`config.mk`:
```
export PLATFORM = ihp-sg13g2
export DESIGN_NAME = pq_cmd_seq
export DESIGN_NICKNAME = d
export VERILOG_FILES = /design/src/rtl/pq_cmd_seq.sv
export SDC_FILE = /design/constraint.sdc
export NUM_CORES = 1
export LEC_CHECK = 0
export CORE_UTILIZATION = 39
export CTS_CLUSTER_DIAMETER = 40
export DETAILED_ROUTE_END_ITERATION = 8
export DONT_BUFFER_PORTS = 1
export GPL_TIMING_DRIVEN = 0
export SETUP_SLACK_MARGIN = 0.15
export SLEW_MARGIN = 30
export SYNTH_ARGS = -nofsm -noshare
export SYNTH_HDL_FRONTEND = slang
export SYNTH_SLANG_ARGS = --single-unit
```
`constraint.sdc`:
```
create_clock -name clk -period 1.1 [get_ports clk]
set_input_delay 0.055 -clock clk [delete_from_list [all_inputs] [get_ports clk]]
set_output_delay 0.055 -clock clk [all_outputs]
set_load 0.1 [all_outputs]
```
`src/rtl/pq_cmd_seq.sv`:
```
// Command sequencer: buffers front-panel REPLACE/DEQ requests and issues them one at a
// time to the priority queue device port, capturing results and counting drops.
module pq_cmd_seq #(
  parameter int DEPTH = 4,
  parameter int KVW   = 16
) (
  input  logic           clk,
  input  logic           rst,
  input  logic           cmd_valid,
  input  logic           cmd_op,
  input  logic [KVW-1:0] cmd_kv,
  output logic           cmd_ready,
  output logic           pq_replace,
  output logic           pq_deq,
  output logic [KVW-1:0] pq_kvi,
  input  logic           pq_busy,
  input  logic           pq_empty,
  input  logic [KVW-1:0] pq_kvo,
  output logic           res_valid,
  output logic [KVW-1:0] res_kv,
  output logic [7:0]     drop_cnt,
  output logic [15:0]    op_cnt,
  output logic [1:0]     fsm_state
);

  localparam int AW = (DEPTH > 1) ? $clog2(DEPTH) : 1;
  localparam logic [AW:0] FULL_COUNT = (AW + 1)'(DEPTH);

  localparam logic [1:0] IDLE  = 2'd0;
  localparam logic [1:0] ISSUE = 2'd1;
  localparam logic [1:0] WAIT  = 2'd2;

  // Handshake: a request transfers on the rising edge where cmd_valid && cmd_ready;
  // cmd_ready depends only on registered occupancy, never on a same-cycle pop.
  logic [KVW:0]  mem [DEPTH];
  logic [AW-1:0] wr_ptr;
  logic [AW-1:0] rd_ptr;
  logic [AW:0]   count;
  logic          push;
  logic          pop;
  logic          fifo_empty;
  logic          fifo_full;
  logic [KVW:0]  head;

  logic [1:0]    state;
  logic          issue_op;
  logic          empty_at_issue;

  assign fifo_full  = (count == FULL_COUNT);
  assign fifo_empty = (count == '0);
  assign cmd_ready  = !fifo_full;
  assign push       = cmd_valid && !fifo_full;
  assign pop        = (state == ISSUE);
  assign head       = mem[rd_ptr];
  assign fsm_state  = state;

  always_ff @(posedge clk) begin
    if (push) begin
      mem[wr_ptr] <= {cmd_op, cmd_kv};
    end
  end

  always_ff @(posedge clk or negedge rst) begin
    if (!rst) begin
      wr_ptr <= '0;
      rd_ptr <= '0;
      count  <= '0;
    end else begin
      if (push) begin
        wr_ptr <= wr_ptr + 1'b1;
      end
      if (pop) begin
        rd_ptr <= rd_ptr + 1'b1;
      end
      case ({push, pop})
        2'b10:   count <= count + 1'b1;
        2'b01:   count <= count - 1'b1;
        default: count <= count;
      endcase
    end
  end

  // Pulses and pq_kvi are launched on the edge entering ISSUE so they are registered
  // and visible for the whole ISSUE cycle; pq_empty cannot change while the queue is idle.
  always_ff @(posedge clk or negedge rst) begin
    if (!rst) begin
      state          <= IDLE;
      issue_op       <= 1'b0;
      empty_at_issue <= 1'b0;
      pq_replace     <= 1'b0;
      pq_deq         <= 1'b0;
      pq_kvi         <= '0;
      res_valid      <= 1'b0;
      res_kv         <= '0;
      drop_cnt       <= '0;
      op_cnt         <= '0;
    end else begin
      pq_replace <= 1'b0;
      pq_deq     <= 1'b0;
      res_valid  <= 1'b0;
      case (state)
        IDLE: begin
          if (!fifo_empty && !pq_busy) begin
            state          <= ISSUE;
            issue_op       <= head[KVW];
            empty_at_issue <= pq_empty;
            if (head[KVW]) begin
              pq_replace <= 1'b1;
              pq_kvi     <= head[KVW-1:0];
            end else begin
              pq_deq <= !pq_empty;
            end
          end
        end
        ISSUE: begin
          if (!issue_op && empty_at_issue) begin
            if (drop_cnt != 8'hFF) begin
              drop_cnt <= drop_cnt + 8'd1;
            end
            state <= IDLE;
          end else begin
            state <= WAIT;
          end
        end
        WAIT: begin
          if (!pq_busy) begin
            op_cnt <= op_cnt + 16'd1;
            // A REPLACE into an empty queue has no meaningful top to report.
            if (!empty_at_issue) begin
              res_kv    <= pq_kvo;
              res_valid <= 1'b1;
            end
            state <= IDLE;
          end
        end
        default: state <= IDLE;
      endcase
    end
  end

endmodule
```
==> results.py, run 1 <==
metrics = {
    "final_layout": {
        "fill_cells": 1278,
        "syn_to_final_growth_pct": 40.4,
        "diodes": 0,
        "instances_no_fill": 632,
        "final_layout_size_suffix_gt1_share_pct": 27.8,
        "layout.nets": 662,
    },
    "detailed_routing": {
        "drt-metal2-wl_um": 11300,
        "routedWlPerCell_um": 32.5,
        "highest_layer": "Metal4",
        "drc": 0,
        "wl_metal3_um": 9140,
        "metal4_length_um": 104,
        "vias_per_cell": 5.83,
        "firstDrtPassIters": 4,
        "vias": 3685,
        "wirelength_um": 20500,
        "drtIter0Drc": 98,
        "final_antenna_net_count": 0,
    },
    "placement": {
        "dp_hpwl_um": 12800,
        "io_buffer_count": 0,
        "pre_cts_slack_ns": -1.15,
        "gp_congestion": 0.534,
        "place_inst": 473,
    },
    "global_routing": {
        "grt_pass1_vias": 3974,
        "grt_overflow": 0,
        "grt_max_degree": 71,
        "grt_usage_pct": 6.51,
        "grt_pass1_wl_um": 29800,
        "antenna_found_initial": 0,
    },
    "floorplanning": {
        "die-width_um": 202,
        "rows": 43,
        "initial_core_util_pct": 40.3,
        "io_pins": 100,
        "fp.dieH_um": 202,
        "dieArea_um2": 40900,
        "fp.coreArea_um2": 27100,
        "n_tap_cell": 0,
    },
    "synthesis": {
        "synth-warning-count": 1,
        "synth_top_area_cell": "dfrbpq_1",
        "syn_avg_cell_area_um2": 27.8,
        "synth.area.top_cells": "dfrbpq_1, mux2_1, mux4_1",
        "synth_most_common_cell": "dfrbpq_1",
        "netlist_area_um2": 10900,
        "seq_area_frac_synth_pct": 61.9,
        "synth_top_area_share_pct": 61.9,
        "ys_types": 39,
        "synth_cells": 393,
        "synth-seq-cells": 138,
        "synthFlopType": "dfrbpq_1",
        "netlist_top_cells_count": "dfrbpq_1, mux2_1, xnor2_1",
    },
    "setup_path": {
        "arrival_ns": 1.68,
        "start_kind": "flop",
        "cp.required_ns": 1.35,
        "reg2reg_depth": 10,
        "critPathKind": "reg -> reg",
        "max_stage_delay_ns": 0.32,
        "crit_chain": "buf_16, buf_16, nor4_2, buf_1, buf_1, buf_1, buf_2, buf_8, buf_16, mux2_2",
        "crit_path_end_kind": "flop",
        "critPathSlowestCell": "dfrbpq_2",
        "cp_max_fo": 3,
    },
    "cts": {
        "clk_latency_ns": 0.37,
        "cts_tree": "done",
        "cts_max_level": 5,
        "clockBufferDepth": 3,
        "clkSlewWorstSetupHoldPaths_ns": 0.03,
        "numCtsBuffers": 49,
        "cts_sinks": 138,
        "clock-root-buffer": "buf_8",
    },
    "power": {
        "power_w": 0.0257,
        "power.leakage_nw": 903,
        "ir_drop_v": 0.0121,
        "power_density_nw_per_um2": 1680,
    },
    "sta": {
        "rsz0062_at_grt": "yes",
        "period_share_pct": 130,
        "fanout_violations": 1,
        "fmax_mhz": 700,
        "maxSlewViolCount": 0,
        "tightest_slew_ns": 0.457,
        "fin_ws_ns": -0.329,
        "fin_crit_ns": 1.43,
        "fin_skew_ns": 0.00720,
        "maxSlewHeadroom_pct": 81.8,
        "hold_violations": 70,
        "whs_ns": -0.205,
        "setup_viol": 96,
    },
    "hold_path": {
        "min_path_type": "in -> async",
    },
    "status": {
        "status": "complete, but fails checks",
        "violations": "hold timing, fanout limit, setup timing",
    },
    "job": {
        "max-cap-violations": 0,
    },
}
## where the power goes
| group | switching [W] | total (W) | internal [W] |
|---|---|---|---|
| registers | 0.00355 | 0.0135 | 0.00991 |
| logic | 0.00191 | 0.00611 | 0.00420 |
| clock network | 0.00180 | 0.00613 | 0.00433 |
## worst max-delay path: cells and delay by family (launching register included)
kind	cells	cell delay (ns)
AND/OR/NAND/NOR	1	0.15
multiplexers	1	0.16
buffers and inverters	8	0.68
flip-flops	1	0.32
## routing by layer
metal / vias to the layer above / global-route usage, %
Metal5: - / 0
Metal1: 1950 / -
Metal3: 26 / 10.5
Metal2: 1709 / 16.2
Metal4: 0 / 0
## flip-flops by register name (all words and copies together), names as in the netlist
name            flops
pq_replace          1
fsm_state           2
issue_op            1
res_kv             16
op_cnt             16
pq_kvi             16
drop_cnt            8
wr_ptr              2
empty_at_issue      1
res_valid           1
rd_ptr              2
pq_deq              1
mem                68
count               3
## final cells by class
class | instances | area, um^2 | area share, %
inverters | 14 | 96.2 | 0.628
plain buffers | 23 | 610 | 3.98
multi-input cells | 217 | 3750 | 24.5
repair buffers | 113 | 2000 | 13.1
clock inverters | 10 | 54.4 | 0.355
clock buffers | 49 | 1500 | 9.82
flip-flops and latches | 138 | 6810 | 44.5
tie cells | 68 | 494 | 3.22
## kinds of logic after synthesis
group,Yosys count,synth area share (%)
other cells,1,0.0665
xor+xnor,24,3.19
buf+inv,37,4.57
mux,120,23.2
compound gates,14,1.30
simple gates,59,5.72
flops,138,61.9
## placed cells by master, fill, tap and decap left out, types with 2 or more instances in the layout
master and n:
and4_1 2, buf_4 3, nor2_1 2, dfrbpq_1 109, nand2b_1 2, mux2_2 9
nor4_2 4, a21oi_2 4, xor2_1 5, nor2b_2 2, mux2_1 94, dlygate4sd3_1 36
nand3b_1 2, nand2_2 6, buf_2 11, nand4_1 5, buf_16 40, nor3_2 6
tiehi 68, o21ai_1 6, nor2_2 2, and3_1 6, buf_1 41, inv_1 21
and2_1 3, buf_8 54, nand3_1 8, nand2_1 2, dfrbpq_2 29, mux4_1 17
or2_1 3, xnor2_1 19
## worst paths after layout
path	from	to	slack [ns]
setup / recovery	fsm_state[1]	empty_at_issue	-0.33
hold / removal	rst	res_kv[15]	-0.21
setup reg to reg	fsm_state[1]	empty_at_issue	-0.33
hold reg to reg	issue_op	issue_op	0.30
max in group asynchronous	rst	pq_kvi[12]	1.26
min in group clk	pq_busy	pq_kvi[6]	0.14
## stage by stage
step / util, % / hold WS, ns / cell area [um^2] / TNS, ns
2_1_floorplan: - / 0.114 / 11600 / -1.65
3_3_place_gp: 43.0 / 0.119 / 11600 / -5.25
3_5_place_dp: 43.4 / 0.128 / 11700 / -38.73
4_1_cts: 54.8 / -0.274 / 14800 / -11.14
5_1_grt: 56.6 / -0.224 / 15300 / -20.74
6_report: 56.6 / -0.205 / 15300 / -15.95
## what timing repair did
action	in CTS	in global routing
setup buffers	43	21
endpoints found under the hold margin	164	72
resized for setup	78	40
pin swaps	9	5
hold buffers	35	1
endpoints found under the setup margin	138	145
No activity file was read; power rests on OpenSTA's default activity.
==> inputs of run 2 (changes only) <==
==> constraint.sdc (replaced) <==
create_clock -name clk -period 1.1 [get_ports clk]
set_input_delay 0.22 -clock clk [delete_from_list [all_inputs] [get_ports clk]]
set_output_delay 0.22 -clock clk [all_outputs]
set_load 0.1 [all_outputs]
==> run 2 against run 1 <==
The run ends with fanout limit, setup timing unresolved. Register-to-register slack gained 0.05 ns. Combinational power fell by 2%. Clock skew fell by 0.00053 ns. Flip-flop and latch count stayed put. Critical endpoint is now op_cnt[11]. Highest routed layer is now Metal5.
==> results.py, run 2 (synthesis results as in run 1) <==
metrics = {
    "detailed_routing": {
        "firstDrtPassIters": 5,
        "drtIter0Drc": 124,
        "final_antenna_net_count": 0,
        "vias": 3731,
        "drc": 0,
        "routedWlPerCell_um": 33.6,
        "vias_per_cell": 5.84,
        "wirelength_um": 21500,
    },
    "sta": {
        "fin_ws_ns": -0.280,
        "period_share_pct": 125,
        "maxSlewViolCount": 0,
        "setup_viol": 109,
        "maxSlewHeadroom_pct": 80.0,
        "fmax_mhz": 725,
        "hold_violations": 0,
        "fanout_violations": 3,
        "fin_crit_ns": 1.38,
        "fin_skew_ns": 0.00667,
        "rsz0062_at_grt": "yes",
        "tightest_slew_ns": 0.501,
    },
    "global_routing": {
        "grt_pass1_wl_um": 30300,
        "grt_usage_pct": 6.65,
        "busiest_layer": "Metal2",
        "grt_max_degree": 48,
        "grt_pass1_vias": 3880,
        "grt_overflow": 0,
        "metal4_usage_pct": 0.0647,
        "antenna_found_initial": 0,
        "metal3_usage_pct": 10.8,
        "use_metal2_pct": 16.3,
    },
    "hold_path": {
        "min_path_type": "in -> reg",
    },
    "placement": {
        "gp_congestion": 0.546,
        "dp_hpwl_um": 12700,
        "dpl_cell_area_um2": 11700,
        "io_buffer_count": 0,
    },
    "power": {
        "power_w": 0.0257,
        "power_density_nw_per_um2": 1670,
        "power.leakage_nw": 908,
        "ir_drop_v": 0.0179,
    },
    "cts": {
        "numCtsBuffers": 49,
        "cts_max_level": 5,
        "clock-root-buffer": "buf_8",
        "cts_tree": "done",
        "clockBufferDepth": 3,
        "clkSlewWorstSetupHoldPaths_ns": 0.03,
        "clk_latency_ns": 0.37,
        "cts_sinks": 138,
    },
    "floorplanning": {
        "die-width_um": 202,
        "n_tap_cell": 0,
        "io_pins": 100,
        "initial_core_util_pct": 40.3,
        "rows": 43,
        "fp.dieH_um": 202,
        "dieArea_um2": 40900,
        "fp.coreArea_um2": 27100,
    },
    "final_layout": {
        "largest_reg_flops": 68,
        "final_layout_size_suffix_gt1_share_pct": 33.5,
        "layout.nets": 667,
        "top_register": "mem",
        "diodes": 0,
        "final_common_cell": "mux2_1",
        "syn_to_final_growth_pct": 41.2,
        "final_cell_mix": "mux2_1, dfrbpq_1, tiehi",
        "finalInstanceArea_um2": 15400,
    },
    "setup_path": {
        "critPathKind": "reg -> reg",
        "cp_max_fo": 6,
        "cp.required_ns": 1.34,
        "crit_path_end_kind": "flop",
        "arrival_ns": 1.62,
        "start_kind": "flop",
    },
    "job": {
        "max-cap-violations": 0,
    },
    "status": {
        "status": "complete, but fails checks",
        "violations": "fanout limit, setup timing",
    },
}
## run 2: cell count changes in the layout (fill, tap and decap cells not counted), sizes merged
cell	delta
buf	+1
dlygate4sd3	+6
## run 2: worst paths after layout
check / from / endpoint / slack, ns / cells past startpoint
hold / removal: pq_busy / fsm_state[0] / 0.03 / 2
setup / recovery: fsm_state[1] / op_cnt[11] / -0.28 / 8
max in group asynchronous: rst / op_cnt[3] / 0.26 / 3
setup reg to reg: fsm_state[1] / op_cnt[11] / -0.28 / 8
hold reg to reg: issue_op / issue_op / 0.30 / 2
min in group asynchronous: rst / op_cnt[1] / 0.45 / 1
## run 2: worst max-delay path, stage by stage (launching register included)
cell and delay [ns]:
dfrbpq_2 0.35, buf_16 0.14, buf_16 0.07, buf_1 0.08, buf_8 0.08, and4_2 0.18, buf_8 0.08, nand4_1 0.14
xnor2_1 0.12
## run 2: stage by stage
step                      util, %  instances  TNS [ns]  worst slack, ns  hold WS [ns]
after floorplan                 -        460     -1.65           -0.138         0.277
after global placement       43.0        460     -5.44           -0.236         0.285
final                        56.9        639    -12.06           -0.280        0.0337
after detailed placement     43.4        473    -39.13            -1.18         0.283
after global routing         56.9        639    -18.66           -0.357       0.00617
after CTS                    55.3        610     -9.93           -0.263       0.00236
## run 2: repair_timing
item                                    4_1_cts  5_1_grt
pin swaps                                    10        9
setup buffers                                40       19
endpoints found under the setup margin      197      205
endpoints found under the hold margin       111        5
hold buffers                                 36        6
resized for setup                           123       17
## run 2: final cells by class
cell class	count	area [um^2]
clock inverter	10	54.4
buffer	23	590
inverter	14	94.3
clock buffer	51	1520
timing repair buffer	118	2060
multi-input combinational	217	3730
tie	68	494
sequential	138	6870
fill	1237	11700
## run 2: power breakdown
part / switching, W / total [W] / internal (W)
Sequential: 0.00353 / 0.0136 / 0.0100
Combinational: 0.00191 / 0.00596 / 0.00405
Clock: 0.00185 / 0.00620 / 0.00435
Total: 0.00729 / 0.0257 / 0.0184
## run 2: layer usage
metal	routed length [um]	part of all wire, %	vias to the layer above
Metal5	10	0.047	-
Metal4	260	1.2	2
Metal3	9560	45	51
Metal2	11600	54	1717
Metal1	-	-	1961
==> inputs of run 3 (changes only) <==
- CORE_MARGIN: unset -> 35
- GPL_TIMING_DRIVEN: 0 -> unset
==> run 3 against run 2 <==
The flow finishes with violations (hold timing, fanout limit, setup timing). Worst hold slack lost 0.066 ns. Utilization grew 3.6 points. Critical endpoint is now mem[0][2]. Routed wire length grew 11%.
==> results.py, run 3 (synthesis results as in run 1) <==
metrics = {
    "detailed_routing": {
        "wirelength_um": 23800,
        "vias": 3932,
        "vias_per_cell": 5.66,
        "firstDrtPassIters": 4,
        "routedWlPerCell_um": 34.3,
        "final_antenna_net_count": 0,
        "drtIter0Drc": 160,
        "drc": 0,
    },
    "sta": {
        "fmax_mhz": 868,
        "period_share_pct": 105,
        "setup_viol": 24,
        "fin_skew_ns": 0.00657,
        "fin_crit_ns": 1.15,
        "maxSlewHeadroom_pct": 89.8,
        "hold_violations": 34,
        "rsz0062_at_grt": "yes",
        "maxSlewViolCount": 0,
        "whs_ns": -0.0326,
        "tightest_slew_ns": 0.257,
        "fin_ws_ns": -0.0525,
        "fanout_violations": 1,
    },
    "power": {
        "power.leakage_nw": 870,
        "power_w": 0.0268,
        "power_density_nw_per_um2": 1630,
        "power.switching_w": 0.00748,
        "p_clk_share_pct": 23.3,
        "seq_power_share_pct": 41.1,
        "p_sw_share_pct": 27.9,
        "combPwrFrac_pct": 35.6,
        "internal-power_w": 0.0193,
        "ir_drop_v": 0.0226,
    },
    "global_routing": {
        "grt_max_degree": 53,
        "grt_overflow": 0,
        "grt_pass1_vias": 4263,
        "antenna_found_initial": 0,
        "grt_usage_pct": 5.42,
        "grt_pass1_wl_um": 33600,
    },
    "cts": {
        "numCtsBuffers": 49,
        "cts_sinks": 138,
        "clock-root-buffer": "buf_8",
        "clkSlewWorstSetupHoldPaths_ns": 0.02,
        "cts_tree": "done",
        "clk_latency_ns": 0.37,
        "clockBufferDepth": 3,
        "cts_max_level": 5,
    },
    "floorplanning": {
        "initial_core_util_pct": 40.2,
        "io_pins": 100,
        "dieArea_um2": 56300,
        "die-width_um": 237,
        "fp.coreArea_um2": 27200,
        "rows": 43,
        "n_tap_cell": 0,
        "fp.dieH_um": 237,
    },
    "final_layout": {
        "finalInstanceArea_um2": 16400,
        "diodes": 0,
        "final_cell_mix": "buf_8, mux2_1, dfrbpq_1",
        "final_common_cell": "buf_8",
        "fill_cells": 1210,
        "top_register": "mem",
        "final_layout_size_suffix_gt1_share_pct": 37.1,
        "layout.nets": 722,
        "largest_reg_flops": 68,
        "syn_to_final_growth_pct": 50.6,
    },
    "setup_path": {
        "worstReg2RegEnd": "mem[0][2]",
        "cp.required_ns": 1.34,
        "critPathSlowestCell": "dfrbpq_2",
        "start_kind": "flop",
        "cp_max_fo": 8,
        "cp_top_family": "buffers and inverters",
        "crit_path_end_kind": "flop",
        "reg2reg_depth": 7,
        "crit_chain": "nor2b_2, buf_1, a21o_2, nor3_2, buf_2, buf_8, mux2_1",
        "rrSetupSlack_ns": -0.05,
        "r2r_start": "count[2]",
        "max_stage_delay_ns": 0.18,
        "critPathKind": "reg -> reg",
        "arrival_ns": 1.40,
        "path_buf_inv": 3,
    },
    "placement": {
        "dpl_cell_area_um2": 11900,
        "dp_hpwl_um": 15100,
        "io_buffer_count": 0,
        "gp_congestion": 0.556,
    },
    "job": {
        "max-cap-violations": 0,
    },
    "status": {
        "violations": "hold timing, fanout limit, setup timing",
        "status": "complete, but fails checks",
    },
    "hold_path": {
        "min_path_type": "in -> async",
    },
}
run 3: changes by cell type in the layout (fill, tap and decap cells not counted), moves of 4 or more:
cell,previous run,this run
buf_1,35,49
dlygate4sd3_1,42,38
dfrbpq_2,63,59
dfrbpq_1,75,79
buf_8,56,99
run 3: worst register-to-register path, stage delays in order (launching register included):
cell and delay (ns):
dfrbpq_2 0.18, nor2b_2 0.08, buf_1 0.09, a21o_2 0.16, nor3_2 0.15, buf_2 0.12, buf_8 0.09, mux2_1 0.16
run 3: power by group through the flow:
stage	registers, W	clock network [W]	logic, W
3_3_place_gp	0.0107	0	0.00716
4_1_cts	0.0109	0.00626	0.00901
3_5_place_dp	0.0108	0	0.00724
6_report	0.0110	0.00622	0.00954
2_1_floorplan	0.0131	0	0.00375
5_1_grt	0.0112	0.00656	0.00998
run 3: timing repair:
action                                 4_1_cts  5_1_grt
setup buffers                               35       27
resized for setup                          203       64
hold buffers                                38        0
endpoints found under the hold margin      102        0
pin swaps                                   15       16
setup endpoints to repair                  174      172
cloned                                       0        0
run 3: final cells by class:
type | instances | area (um^2) | area share (%)
flip-flops and latches | 138 | 6870 | 41.8
multi-input cells | 217 | 3720 | 22.6
clock inverters | 10 | 54.4 | 0.331
inverters | 14 | 87.1 | 0.530
clock buffers | 52 | 1530 | 9.28
repair buffers | 196 | 3690 | 22.5
tie cells | 68 | 494 | 3.00
run 3: per-layer routing:
metal   track usage, %  share of wire [%]  wire length, um  up-vias
Metal1               -                  -                -     2062
Metal2            13.5                 56            13300     1836
Metal3            8.67                 43            10400       34
Metal4               0               0.66              156        0
Metal5               0                  0                0        -
run 3: worst max path at each step:
stage / start / to / slack, ns / depth (start not counted)
6_report: count[2] / mem[0][2] / -0.05 / 7
5_1_grt: count[2] / cmd_ready / -0.12 / 4
4_1_cts: count[2] / cmd_ready / -0.08 / 4
3_5_place_dp: count[2] / mem[0][2] / -0.04 / 5
3_3_place_gp: count[2] / mem[0][1] / -0.003 / 5
2_1_floorplan: fsm_state[0] / drop_cnt[6] / -0.14 / 6
run 3: metrics by stage:
step                cells  hold WS [ns]  setup slack, ns  setup TNS (ns)  util [%]
global route          695      -0.00289           -0.117           -3.49      60.6
CTS                   666       0.00127          -0.0839          -0.514      58.0
global placement      531         0.267         -0.00254        -0.00858      43.9
floorplan             460         0.277           -0.138           -1.65         -
detailed placement    531         0.269          -0.0429          -0.457      43.9
finish                695       -0.0326          -0.0525          -0.622      60.6
